[config.mk]
export PLATFORM = asap7
export DESIGN_NAME = btn_bank
export DESIGN_NICKNAME = d
export VERILOG_FILES = /design/src/rtl/btn_pkg.sv /design/src/rtl/btn_debounce.sv /design/src/rtl/btn_bank.sv
export SDC_FILE = /design/constraint.sdc
export NUM_CORES = 1
export LEC_CHECK = 0
export ABC_AREA = 1
export ABC_CLOCK_PERIOD_IN_PS = 180
export BUFFER_PORTS_ARGS = -buffer_cell BUFx4_ASAP7_75t_R
export CAP_MARGIN = 0
export CELL_PAD_IN_SITES_DETAIL_PLACEMENT = 0
export CELL_PAD_IN_SITES_GLOBAL_PLACEMENT = 1
export CORE_UTILIZATION = 35
export CORNER = TC
export CTS_BUF_LIST = BUFx8_ASAP7_75t_R
export CTS_CLUSTER_DIAMETER = 15
export CTS_CLUSTER_SIZE = 14
export DETAILED_ROUTE_END_ITERATION = 8
export PLACE_DENSITY = 0.77
export SLEW_MARGIN = 25
export SYNTH_ARGS = -nofsm -noshare
export SYNTH_HDL_FRONTEND = slang
export SYNTH_SLANG_ARGS = --single-unit
[constraint.sdc]
# times in ps, capacitances in fF
create_clock -name clk -period 180 [get_ports clk]
set_input_delay 36 -clock clk [delete_from_list [all_inputs] [get_ports clk]]
set_output_delay 36 -clock clk [all_outputs]
set_load 5 [all_outputs]
[src/rtl/btn_pkg.sv]
// Shared constants and helpers for the button bank.
//
// Register offsets are relative to NUM_BTN: addresses 0..NUM_BTN-1 are the
// per-channel clear-on-read pending bits, followed by the level vector, the
// pending vector and the irq mask.
package btn_pkg;

    localparam int unsigned LEVEL_OFS = 0;
    localparam int unsigned PEND_OFS  = 1;
    localparam int unsigned MASK_OFS  = 2;

    // Width of a debounce counter that must hold values 0..cycles-1.
    function automatic int unsigned cnt_width(input int unsigned cycles);
        return (cycles < 2) ? 1 : $clog2(cycles);
    endfunction

endpackage

[src/rtl/btn_debounce.sv]
// One button channel: 2-flop synchroniser, polarity fix-up and debounce counter.
//
// Ports:
//   clk    - rising-edge clock
//   reset  - synchronous active-high reset
//   pin    - raw asynchronous button pin
//   level  - debounced level, 1 = pressed
module btn_debounce
    import btn_pkg::*;
#(
    parameter int unsigned DEBOUNCE_CYCLES = 16,
    parameter bit          ACTIVE_LOW      = 1'b1
) (
    input  logic clk,
    input  logic reset,
    input  logic pin,
    output logic level
);

    localparam int unsigned      CW       = cnt_width(DEBOUNCE_CYCLES);
    localparam logic [CW-1:0]    CNT_LAST = CW'(DEBOUNCE_CYCLES - 1);
    // Raw pin value of a released button; the synchroniser resets to it so
    // that reset release never looks like an edge.
    localparam logic [1:0]       SYNC_RELEASED = {2{ACTIVE_LOW}};

    logic [1:0]    sync_q, sync_d;
    logic          level_q, level_d;
    logic [CW-1:0] cnt_q, cnt_d;
    logic          pressed;

    assign pressed = sync_q[1] ^ ACTIVE_LOW;

    always_comb begin
        sync_d  = {sync_q[0], pin};
        level_d = level_q;
        cnt_d   = cnt_q;
        if (pressed == level_q) begin
            cnt_d = '0;
        end else if (cnt_q == CNT_LAST) begin
            // DEBOUNCE_CYCLES consecutive disagreeing samples: accept the new level.
            level_d = pressed;
            cnt_d   = '0;
        end else begin
            cnt_d = cnt_q + 1'b1;
        end
    end

    always_ff @(posedge clk) begin
        if (reset) begin
            sync_q  <= SYNC_RELEASED;
            level_q <= 1'b0;
            cnt_q   <= '0;
        end else begin
            sync_q  <= sync_d;
            level_q <= level_d;
            cnt_q   <= cnt_d;
        end
    end

    assign level = level_q;

endmodule

[src/rtl/btn_bank.sv]
// Bank of debounced push buttons with sticky press flags and a small register map.
//
// Optional feature: define BTN_IRQ_EN to add the irq mask register, W1C
// clearing of the pending vector and the interrupt output. Without it writes
// are ignored, the mask reads as 0 and irq is tied low.
//
// Ports:
//   clk, reset    - rising-edge clock, synchronous active-high reset
//   btn           - raw button pins, one per channel
//   read_enable   - read strobe; data_out is valid the following cycle
//   write_enable  - write strobe
//   address       - register address
//   data_in       - write data
//   data_out      - registered read data (0 when no read was issued)
//   irq           - registered interrupt request
module btn_bank
    import btn_pkg::*;
#(
    parameter int unsigned ADDR_WIDTH      = 8,
    parameter int unsigned NUM_BTN         = 4,
    parameter int unsigned DEBOUNCE_CYCLES = 16,
    parameter bit          ACTIVE_LOW      = 1'b1
) (
    input  logic                  clk,
    input  logic                  reset,
    input  logic [NUM_BTN-1:0]    btn,
    input  logic                  read_enable,
    input  logic                  write_enable,
    input  logic [ADDR_WIDTH-1:0] address,
    input  logic [31:0]           data_in,
    output logic [31:0]           data_out,
    output logic                  irq
);

    localparam int unsigned ADDR_LEVEL = NUM_BTN + LEVEL_OFS;
    localparam int unsigned ADDR_PEND  = NUM_BTN + PEND_OFS;
    localparam int unsigned ADDR_MASK  = NUM_BTN + MASK_OFS;

    logic [NUM_BTN-1:0] level;
    logic [NUM_BTN-1:0] level_prev_q, level_prev_d;
    logic [NUM_BTN-1:0] pend_q, pend_d;
    logic [NUM_BTN-1:0] rise, cor_clr, w1c_clr;
    logic [31:0]        addr_ext, rdata;
    logic [31:0]        data_out_q, data_out_d;
    logic               unused_bits;

    for (genvar g = 0; g < NUM_BTN; g++) begin : g_ch
        btn_debounce #(
            .DEBOUNCE_CYCLES (DEBOUNCE_CYCLES),
            .ACTIVE_LOW      (ACTIVE_LOW)
        ) u_deb (
            .clk   (clk),
            .reset (reset),
            .pin   (btn[g]),
            .level (level[g])
        );
    end

    assign addr_ext = 32'(address);

`ifdef BTN_IRQ_EN
    logic [NUM_BTN-1:0] mask_q, mask_d;
    logic               irq_q, irq_d;

    always_comb begin
        mask_d  = mask_q;
        w1c_clr = '0;
        if (write_enable && (addr_ext == ADDR_MASK)) begin
            mask_d = data_in[NUM_BTN-1:0];
        end
        if (write_enable && (addr_ext == ADDR_PEND)) begin
            w1c_clr = data_in[NUM_BTN-1:0];
        end
        irq_d = |(pend_q & mask_q);
    end

    always_ff @(posedge clk) begin
        if (reset) begin
            mask_q <= '0;
            irq_q  <= 1'b0;
        end else begin
            mask_q <= mask_d;
            irq_q  <= irq_d;
        end
    end

    assign irq         = irq_q;
    assign unused_bits = ^data_in[31:NUM_BTN];
`else
    assign w1c_clr     = '0;
    assign irq         = 1'b0;
    assign unused_bits = ^{write_enable, data_in};
`endif

    // Read decode; reads always see the pending state from before this edge.
    always_comb begin
        rdata   = '0;
        cor_clr = '0;
        for (int i = 0; i < NUM_BTN; i++) begin
            if (addr_ext == 32'(i)) begin
                rdata      = {31'b0, pend_q[i]};
                cor_clr[i] = read_enable;
            end
        end
        if (addr_ext == ADDR_LEVEL) begin
            rdata = 32'(level);
        end
        if (addr_ext == ADDR_PEND) begin
            rdata = 32'(pend_q);
        end
`ifdef BTN_IRQ_EN
        if (addr_ext == ADDR_MASK) begin
            rdata = 32'(mask_q);
        end
`endif
    end

    always_comb begin
        level_prev_d = level;
        rise         = level & ~level_prev_q;
        // A press arriving on the same edge as a clear wins, so it is not lost.
        pend_d       = (pend_q & ~(cor_clr | w1c_clr)) | rise;
        data_out_d   = read_enable ? rdata : 32'b0;
    end

    always_ff @(posedge clk) begin
        if (reset) begin
            level_prev_q <= '0;
            pend_q       <= '0;
            data_out_q   <= '0;
        end else begin
            level_prev_q <= level_prev_d;
            pend_q       <= pend_d;
            data_out_q   <= data_out_d;
        end
    end

    assign data_out = data_out_q;

endmodule

==> metrics.cfg, run 1 <==
[status]
outcome = completed

[timing]
fin_skew_ps = 1.89
max_freq_mhz = 5700
final_max_slew_viol_count = 0
period_needed_ps = 176
hold_viol = 0
whs_ps = 18.2
max_slew_margin = 0.837
setup_violations = 0
rsz0062_at_grt = true
setup_slack_ps = 4.44
tightestPinTransition_ps = 52.3
fin_crit_sh = 0.975

[routing]
drt-total-wl_um = 358
drtIter0Drc = 23
wl_per_cell_um = 1.11
vias = 1554
drcViolationCount = 0
vias_per_cell = 4.83
antenna_left = 0
first_pass_iters = 4

[placed_design]
hpwl_um = 291
place_ws_ps = -18.5
io_buffer_count = 18
routabilityCongestion = 0.516

[finish]
fillerInstances = 395
drive_above_1_share = 0.326
nets = 305
multiInputGateArea_um2 = 11.1
final-seq-area_um2 = 11.7
syn_to_final_growth_pct = 19.7
antenna-diode-count = 0

[clocking]
cts.path.max_buffers = 2
cts.reportedPaths.clkPinSlew_ps = 16
htreeDepth = 2
cts_made_buffers = 5
cts_tree = built
hold_buffers = 0
cts_sinks = 40
clk_root_buffer_cell = BUFx8
clk_latency_ps = 47

[job]
max_cap_violations = 0

[logic_synthesis]
avgSynthCellArea_um2 = 0.123
synth_cells = 217
synth_area_um2 = 26.7
ys_seq_elements = 40
synth_top_area_share = 0.436
seq_area_frac_synth = 0.436
ys_types = 25
ys_warn_count = 1
yosys-top-cells-area = DFFHQNx1 44%, BUFx2 8.2%, NAND2x1 6.2%
yosysTopAreaCell = DFFHQNx1

[floorplanning]
dieArea_um2 = 115
rows = 32
start_util = 0.356
fp.dieH_um = 10.7
io_pins = 81
core-area_um2 = 75.1
die_w_um = 10.7

[global_routing]
track_usage = 0.0411
grt_pass1_vias = 1519
grt_pass1_wl_um = 602
grt_max_degree = 13
grt_remaining_overflow = 0

[power_and_ir_drop]
power_leakage_nw = 28.8
p_total_mw = 0.508
powerDensity_nw_per_um2 = 15900
ir_drop_mv = 4.05

[setup_path]
max_stage_delay_ps = 57
crit_family = simple AND/OR/NAND/NOR gates
crit_fanout = 4
required_ps = 217
crit_chain = NOR2x1, AND2x2, INVx2, OA211x2, AND3x1
path_class = reg2reg
cp.arrival_ps = 213
critPathBufInv = 1
slowest_stage = DFFHQNx1
end_kind = register
startpoint_type = register

[hold_path]
hold_path.class = in2reg

-- worst register-to-register path, delay by kind of cell (launching register included) --
| kind | cells | stage delay, ps |
|---|---|---|
| AND/OR/NAND/NOR | 3 | 70 |
| flip-flops | 1 | 57 |
| buffers and inverters | 1 | 9 |
| AO/OA/AOI/OAI | 1 | 30 |
-- cells in the final DEF, fill, tap and decap left out --
| master | netlist | routed |
|---|---|---|
| BUFx8 | 0 | 5 |
| AND3x1 | 7 | 7 |
| BUFx3 | 1 | 19 |
| OA211x2 | 1 | 1 |
| TIELOx1 | 1 | 29 |
| NAND2x1 | 19 | 19 |
| NAND2x2 | 1 | 1 |
| AO21x1 | 5 | 5 |
| NOR2x1 | 18 | 18 |
| AO32x1 | 4 | 4 |
| AOI21x1 | 5 | 5 |
| AND3x2 | 3 | 3 |
| INVx1 | 33 | 31 |
| INVx2 | 0 | 4 |
| NOR2x2 | 4 | 4 |
| NAND3x1 | 6 | 6 |
| OR3x1 | 6 | 6 |
| INVx3 | 0 | 1 |
| OAI21x1 | 4 | 4 |
| INVx6 | 1 | 1 |
| DFFHQNx1 | 40 | 40 |
| OR2x2 | 4 | 4 |
| BUFx4 | 0 | 18 |
| AO21x2 | 1 | 1 |
| AND2x2 | 10 | 10 |
| XNOR2x2 | 1 | 1 |
| OA21x2 | 11 | 11 |
-- synthesized netlist by cell type, drive strengths merged --
cell / count
XNOR2: 1
NAND3: 6
NOR2: 22
AO32: 4
AND3: 10
AO21: 6
DFFHQN: 40
OAI21: 4
TIELO: 1
BUF: 32
OR2: 4
AOI21: 5
OA211: 1
OR3: 6
INV: 34
NAND2: 20
OA21: 11
AND2: 10
-- power breakdown --
part	leakage, nW	internal (mW)	switching (mW)
sequential	8.78	0.267	0.00200
combinational	18.7	0.0156	0.0358
clock	1.35	0.0993	0.0887
-- final timing paths --
path                                               from                 endpoint  slack, ps  depth (start not counted)
worst max-delay path             g_ch[2].u_deb.cnt_q[0]   g_ch[2].u_deb.cnt_q[2]          4                          5
worst min register to register  g_ch[2].u_deb.sync_q[0]  g_ch[2].u_deb.sync_q[1]         46                          1
worst max register to register   g_ch[2].u_deb.cnt_q[0]   g_ch[2].u_deb.cnt_q[2]          4                          5
worst min-delay path                             btn[0]  g_ch[0].u_deb.sync_q[0]         18                          2
-- cell type report --
class,instances,area share
clock inverter,3,0.00547
sequential,40,0.364
clock buffer,5,0.0273
tie,29,0.0396
timing repair buffer,37,0.109
inverter,34,0.0501
multi-input combinational,110,0.345
tap,64,0.0583
-- logic make-up (layout without fill, tap and decap cells) --
| family | count (synthesis) | after routing | synth area share |
|---|---|---|---|
| AND/OR/NAND/NOR | 78 | 78 | 0.284 |
| buffers and inverters | 66 | 79 | 0.149 |
| flip-flops | 40 | 40 | 0.436 |
| AO/OA/AOI/OAI | 31 | 31 | 0.123 |
| other | 1 | 29 | 0.00164 |
| XOR/XNOR | 1 | 1 | 0.00600 |
-- metal layers --
layer	vias to the layer above	wire, um	global-route usage
M7	-	0	0
M6	0	0	0
M5	0	21	0.0209
M4	24	43	0.0283
M3	69	145	0.0672
M2	765	147	0.0892
M1	696	-	-
-- sequential cells by signal (all words and copies together), names as in the netlist --
signal             cells
level_prev_q           4
pend_q                 4
g_ch.u_deb.cnt_q      16
g_ch.u_deb.level       4
g_ch.u_deb.sync_q      8
data_out               4
-- per-stage QoR --
| step | TNS (ps) | area (um2) | util | std cells |
|---|---|---|---|---|
| after floorplan | -3.73 | 28.0 | - | 245 |
| after global placement | -92.2 | 30.7 | 0.409 | 312 |
| after detailed placement | -88.3 | 30.7 | 0.409 | 312 |
| after CTS | 0 | 31.9 | 0.424 | 321 |
| after global routing | -0.557 | 32.0 | 0.426 | 322 |
| final | 0 | 32.0 | 0.426 | 322 |
-- timing repair --
| action | CTS | global route |
|---|---|---|
| pin swaps | 0 | 3 |
| endpoints found under the hold margin | 0 | 0 |
| setup buffers | 1 | 1 |
| setup endpoints to repair | 1 | 5 |
| resized for setup | 0 | 2 |
No activity file was read; power rests on OpenSTA's default activity.
==> run 2: changes to the inputs <==
--- a/config.mk
+++ b/config.mk
@@ -6,18 +6,18 @@
 export NUM_CORES = 1
 export LEC_CHECK = 0
 export ABC_AREA = 1
-export ABC_CLOCK_PERIOD_IN_PS = 180
+export ABC_CLOCK_PERIOD_IN_PS = 200
 export BUFFER_PORTS_ARGS = -buffer_cell BUFx4_ASAP7_75t_R
 export CAP_MARGIN = 0
 export CELL_PAD_IN_SITES_DETAIL_PLACEMENT = 0
 export CELL_PAD_IN_SITES_GLOBAL_PLACEMENT = 1
-export CORE_UTILIZATION = 35
+export CORE_UTILIZATION = 38
 export CORNER = TC
 export CTS_BUF_LIST = BUFx8_ASAP7_75t_R
 export CTS_CLUSTER_DIAMETER = 15
 export CTS_CLUSTER_SIZE = 14
 export DETAILED_ROUTE_END_ITERATION = 8
-export PLACE_DENSITY = 0.77
+export PLACE_DENSITY = 0.79
 export SLEW_MARGIN = 25
 export SYNTH_ARGS = -nofsm -noshare
 export SYNTH_HDL_FRONTEND = slang
==> constraint.sdc (replaced) <==
# times in ps, capacitances in fF
create_clock -name clk -period 200 [get_ports clk]
set_input_delay 40 -clock clk [delete_from_list [all_inputs] [get_ports clk]]
set_output_delay 40 -clock clk [all_outputs]
set_load 5 [all_outputs]
==> metrics.cfg, run 2 (same netlist as run 1, synthesis figures left out) <==
[routing]
antenna_left = 0  ; unchanged
drtIter0Drc = 16  ; -30%
wl_per_cell_um = 1.13  ; +2.0%
drcViolationCount = 0  ; unchanged
vias = 1515  ; -2.5%
first_pass_iters = 2  ; -2
vias_per_cell = 4.95  ; +2.6%
drt-total-wl_um = 347  ; -3.1%

[global_routing]
grt_pass1_vias = 1527  ; +0.53%
grt_pass1_wl_um = 616  ; +2.3%
track_usage = 0.0444  ; +0.00324
grt_remaining_overflow = 0  ; unchanged
grt_max_degree = 14  ; +1

[clocking]
cts.reportedPaths.clkPinSlew_ps = 16  ; about the same
cts_tree = built
cts_resized = 0  ; unchanged
hold_buffers = 0  ; unchanged
cts_setup_buffers = 0  ; -1
clk_root_buffer_cell = BUFx8
cts_made_buffers = 5  ; unchanged
clk_latency_ps = 48  ; about the same
htreeDepth = 2  ; unchanged
cts_sinks = 40  ; unchanged
cts.path.max_buffers = 2  ; unchanged

[finish]
antenna-diode-count = 0  ; unchanged
top_register = g_ch.u_deb.cnt_q
final_common_cell = DFFHQNx1
syn_to_final_growth_pct = 15.3
largest_reg_flops = 16  ; unchanged
nets = 293  ; -3.9%
largestRegisters = g_ch.u_deb.cnt_q: 16 flops, g_ch.u_deb.sync_q: 8 flops
final_cell_mix = 40 x DFFHQNx1, 33 x INVx1, 29 x TIELOx1, 19 x NAND2x1
drive_above_1_share = 0.285  ; -0.0410

[timing]
setup_violations = 0  ; unchanged
tightestPinTransition_ps = 53.4  ; +1.07 ps
period_needed_ps = 186  ; +9.99 ps
fin_crit_sh = 0.928  ; -0.0476
final_max_slew_viol_count = 0  ; unchanged
hold_viol = 0  ; unchanged
fin_skew_ps = 2.56  ; +0.664 ps
setup_slack_ps = 14.4  ; +10.0 ps
max_slew_margin = 0.833  ; -0.00336
max_freq_mhz = 5390  ; -5.4%
rsz0062_at_grt = false
fin_setup_tns_ps = 0  ; unchanged

[floorplanning]
io_pins = 81  ; unchanged
fp.dieH_um = 10.4  ; -3.3%
rows = 30  ; -6.3%
die_w_um = 10.4  ; -3.3%
core-area_um2 = 67.4  ; -10%
start_util = 0.397  ; +0.0410
dieArea_um2 = 108  ; -6.4%

[placed_design]
routabilityCongestion = 0.514  ; -0.45%
io_buffer_count = 18  ; unchanged
hpwl_um = 284  ; -2.3%
place_ws_ps = -2.73  ; +15.8 ps

[power_and_ir_drop]
powerDensity_nw_per_um2 = 14900  ; -5.9%
ir_drop_mv = 3.69  ; -8.9%
p_total_mw = 0.461  ; -9.3%
power_leakage_nw = 26.4  ; -8.2%

[job]
max_cap_violations = 0  ; unchanged

[setup_path]
startpoint_type = register
end_kind = register
required_ps = 236  ; +19 ps
cp.arrival_ps = 222  ; +9 ps
crit_fanout = 4  ; unchanged
path_class = reg2reg

[hold_path]
hold_path.class = in2reg

[status]
outcome = completed

==> run 2: cell count changes in the layout (fill, tap and decap cells not counted) <==
cell,delta
INVx1,+2
INVx4,+1
BUFx3,-12
INVx2,-3
==> run 2: final cells by class <==
| cell class | instances | area, um2 |
|---|---|---|
| inverters | 34 | 1.56 |
| clock inverters | 3 | 0.219 |
| fillers | 369 | 36.5 |
| clock buffers | 5 | 0.875 |
| tie cells | 29 | 1.27 |
| repair buffers | 25 | 2.45 |
| multi-input cells | 110 | 11.1 |
| well taps | 60 | 1.75 |
| flip-flops and latches | 40 | 11.7 |
==> run 2: path summary, 6_finish.rpt <==
kind                            from                 endpoint  slack, ps  cells past startpoint
min                           btn[0]  g_ch[0].u_deb.sync_q[0]         21                      2
max              g_ch[1].u_deb.level   g_ch[1].u_deb.cnt_q[1]         14                      5
min reg2reg  g_ch[1].u_deb.sync_q[0]  g_ch[1].u_deb.sync_q[1]         44                      1
max reg2reg      g_ch[1].u_deb.level   g_ch[1].u_deb.cnt_q[1]         14                      5
==> run 2: worst max-delay path, stage by stage (launching register included) <==
cell and delay (ps):
DFFHQNx1 56, INVx1 28, OAI21x1 14, AO21x2 29, NOR2x1 16, AND3x2 30
==> run 2: through the flow <==
step / instances / util / area (um2) / hold WS (ps)
2_1_floorplan: 245 / - / 28.0 / 45.7
3_3_place_gp: 298 / 0.442 / 29.7 / 46.0
3_5_place_dp: 298 / 0.442 / 29.7 / 46.2
4_1_cts: 306 / 0.458 / 30.8 / 20.8
5_1_grt: 306 / 0.458 / 30.8 / 19.0
6_report: 306 / 0.458 / 30.8 / 21.4
==> run 2: layer usage <==
layer  wire (um)  vias up  share of wire  track usage
M7             0        -              0            0
M6             0        0              0            0
M5            16        0          0.046       0.0251
M4            30       24          0.086       0.0219
M3           143       68           0.41       0.0741
M2           156      751           0.45       0.0988
M1             -      672              -            -
==> run 2: where the power goes <==
part / switching, mW / internal, mW / leakage, nW
logic: 0.0317 / 0.0130 / 16.2
registers: 0.00200 / 0.240 / 8.78
clock network: 0.0832 / 0.0908 / 1.42
total: 0.117 / 0.344 / 26.4
==> run 3: changes to the inputs <==
--- a/config.mk
+++ b/config.mk
@@ -6,19 +6,20 @@
 export NUM_CORES = 1
 export LEC_CHECK = 0
 export ABC_AREA = 1
-export ABC_CLOCK_PERIOD_IN_PS = 200
+export ABC_CLOCK_PERIOD_IN_PS = 190
 export BUFFER_PORTS_ARGS = -buffer_cell BUFx4_ASAP7_75t_R
 export CAP_MARGIN = 0
 export CELL_PAD_IN_SITES_DETAIL_PLACEMENT = 0
 export CELL_PAD_IN_SITES_GLOBAL_PLACEMENT = 1
-export CORE_UTILIZATION = 38
+export CORE_UTILIZATION = 40
 export CORNER = TC
 export CTS_BUF_LIST = BUFx8_ASAP7_75t_R
 export CTS_CLUSTER_DIAMETER = 15
 export CTS_CLUSTER_SIZE = 14
 export DETAILED_ROUTE_END_ITERATION = 8
-export PLACE_DENSITY = 0.79
-export SLEW_MARGIN = 25
+export PLACE_DENSITY = 0.81
 export SYNTH_ARGS = -nofsm -noshare
 export SYNTH_HDL_FRONTEND = slang
+export SYNTH_HIERARCHICAL = 1
+export SYNTH_MINIMUM_KEEP_SIZE = 0
 export SYNTH_SLANG_ARGS = --single-unit
==> constraint.sdc (replaced) <==
# times in ps, capacitances in fF
create_clock -name clk -period 190 [get_ports clk]
set_input_delay 38 -clock clk [delete_from_list [all_inputs] [get_ports clk]]
set_output_delay 38 -clock clk [all_outputs]
set_load 5 [all_outputs]
==> metrics.cfg, run 3 <==
[global_routing]
grt_max_degree = 14  ; unchanged
track_usage = 0.0406  ; -0.00376
grt_pass1_vias = 1633  ; +6.9%
grt_remaining_overflow = 0  ; unchanged
grt_pass1_wl_um = 597  ; -3.1%

[finish]
antenna-diode-count = 0  ; unchanged
largestRegisters = g_ch.u_deb/cnt_q: 16 flops, g_ch.u_deb/sync_q: 8 flops
top_register = g_ch.u_deb/cnt_q
drive_above_1_share = 0.236  ; -0.0488
final_cell_mix = 40 x DFFHQNx1, 38 x INVx1, 29 x TIELOx1, 26 x NOR2x1, 19 x NAND2x1
final_cell_area_um2 = 33.7  ; +9.2%
nets = 310  ; +5.8%
syn_to_final_growth_pct = 13.6
largest_reg_flops = 16  ; unchanged
final_common_cell = DFFHQNx1

[routing]
wl_per_cell_um = 1.06  ; -6.9%
drt-total-wl_um = 343  ; -1.2%
wl_m4_um = 30  ; unchanged
drcViolationCount = 0  ; unchanged
antenna_left = 0  ; unchanged
drtIter0Drc = 7  ; -9
wl_m2_um = 136  ; -13%
vias = 1575  ; +4.0%
first_pass_iters = 2  ; unchanged
wl_m3_um = 151  ; +5.6%
vias_per_cell = 4.85  ; -2.1%

[clocking]
cts.reportedPaths.clkPinSlew_ps = 17  ; about the same
cts_sinks = 40  ; unchanged
clk_latency_ps = 47  ; about the same
cts.path.max_buffers = 2  ; unchanged
clk_root_buffer_cell = BUFx8
htreeDepth = 2  ; unchanged
cts_tree = built
hold_buffers = 0  ; unchanged
cts_resized = 0  ; unchanged
cts_made_buffers = 5  ; unchanged
cts_setup_buffers = 0  ; unchanged

[setup_path]
max_stage_delay_ps = 50  ; -6 ps
required_ps = 152  ; -84 ps
slowest_stage = DFFHQNx1
end_kind = output port
crit_fanout = 1  ; -3
crit_chain = INVx1, BUFx4
path_class = reg2out
cp.arrival_ps = 137  ; -85 ps
startpoint_type = register

[placed_design]
hpwl_um = 295  ; +3.9%
dpl_cell_area_um2 = 32.6  ; +9.5%
io_buffer_count = 18  ; unchanged
routabilityCongestion = 0.537  ; +4.4%

[logic_synthesis]
synth_area_um2 = 29.6  ; +11%
seq_area_frac_synth = 0.394  ; -0.0427
ys.flop_type = DFFHQNx1
ys_seq_elements = 40  ; unchanged
yosysTopAreaCell = DFFHQNx1
ys_warn_count = 36  ; +35
synthTopCellsByCount = 40 x DFFHQNx1, 38 x INVx1, 29 x BUFx2, 26 x NOR2x1, 19 x NAND2x1
ys_types = 24  ; -4.0%
yosys-top-cells-area = DFFHQNx1 39%, NOR2x1 7.7%, BUFx2 7.1%
synth_cells = 236  ; +8.8%
post-synth-top-count-cell = DFFHQNx1
avgSynthCellArea_um2 = 0.126  ; +1.9%
synth_top_area_share = 0.394  ; -0.0427
ys_async_sr_fraction = 0  ; unchanged

[timing]
fin_skew_ps = 2.16  ; -0.395 ps
tightestPinTransition_ps = 56.0  ; +2.58 ps
setup_violations = 0  ; unchanged
max_freq_mhz = 5730
fin_crit_sh = 0.919
whs_ps = 19.6  ; -1.81 ps
max_slew_margin = 0.825  ; -0.00808
hold_viol = 0  ; unchanged
final_max_slew_viol_count = 0  ; unchanged
period_needed_ps = 175
fin_setup_tns_ps = 0  ; unchanged
rsz0062_at_grt = false

[power_and_ir_drop]
powerDensity_nw_per_um2 = 14400  ; -3.4%
ir_drop_mv = 4.57  ; +24%
p_total_mw = 0.485  ; +5.4%
power_leakage_nw = 27.7  ; +4.9%

[floorplanning]
dieArea_um2 = 113  ; +4.3%
core-area_um2 = 71.4  ; +6.0%
start_util = 0.415  ; +0.0181
die_w_um = 10.6  ; +2.1%
rows = 31  ; +3.3%
fp.dieH_um = 10.6  ; +2.1%
io_pins = 81  ; unchanged

[status]
outcome = completed

[job]
max_cap_violations = 0  ; unchanged

[hold_path]
hold_path.class = in2reg

[run 3: cell types whose count changed after synthesis, moves of 5 or more]
cell	delta
AND2x4	+5
OA21x2	-11
NOR2x1	+8
NOR3x1	+8
AND2x2	-9
INVx1	+5
[run 3: layout make-up]
class / count / area, um2
sequential: 40 / 11.7
clock buffer: 5 / 0.875
inverter: 43 / 2.00
tap: 62 / 1.81
multi-input combinational: 123 / 13.8
tie: 29 / 1.27
timing repair buffer: 20 / 2.01
fill: 384 / 37.7
clock inverter: 3 / 0.219
[run 3: critical path: cells and delay by family, from the launching register on]
family | cells | cell delay, ps
flip-flops | 1 | 50
buffers and inverters | 2 | 39
[run 3: kinds of logic after synthesis]
family	count (synthesis)	share of synthesized area
buf+inv	72	0.139
compound gates	17	0.0630
simple gates	94	0.336
flops	40	0.394
other cells	1	0.00148
xor+xnor	12	0.0669
[run 3: path summary, 6_finish.rpt]
check                                        startpoint  slack (ps)  cells after the start                       to
worst max-delay path                        data_out[0]          15                      2              data_out[0]
worst min-delay path                             btn[0]          20                      2  g_ch[0].u_deb/sync_q[0]
worst max register to register      g_ch[0].u_deb/level          31                      5              data_out[0]
worst min register to register  g_ch[3].u_deb/sync_q[0]          46                      1  g_ch[3].u_deb/sync_q[1]
[run 3: report_power, final]
group / leakage (nW) / switching [mW] / total, mW / internal (mW)
Clock: 1.42 / 0.0854 / 0.181 / 0.0956
Sequential: 8.78 / 0.00251 / 0.255 / 0.252
Combinational: 17.5 / 0.0356 / 0.0496 / 0.0140
[run 3: stage by stage]
| step | util | std cells | worst slack, ps |
|---|---|---|---|
| 4_1_cts | 0.471 | 325 | 14.8 |
| 5_1_grt | 0.471 | 325 | 10.8 |
| 2_1_floorplan | - | 264 | 34.3 |
| 6_report | 0.471 | 325 | 15.4 |
| 3_3_place_gp | 0.456 | 317 | 0.217 |
| 3_5_place_dp | 0.456 | 317 | 0.985 |
[run 3: routing by layer]
| metal | global-route usage | share of wire |
|---|---|---|
| M4 | 0.0247 | 0.087 |
| M3 | 0.0720 | 0.44 |
| M2 | 0.0836 | 0.40 |
| M6 | 0 | 0 |
| M7 | 0 | 0 |
| M5 | 0.0211 | 0.073 |
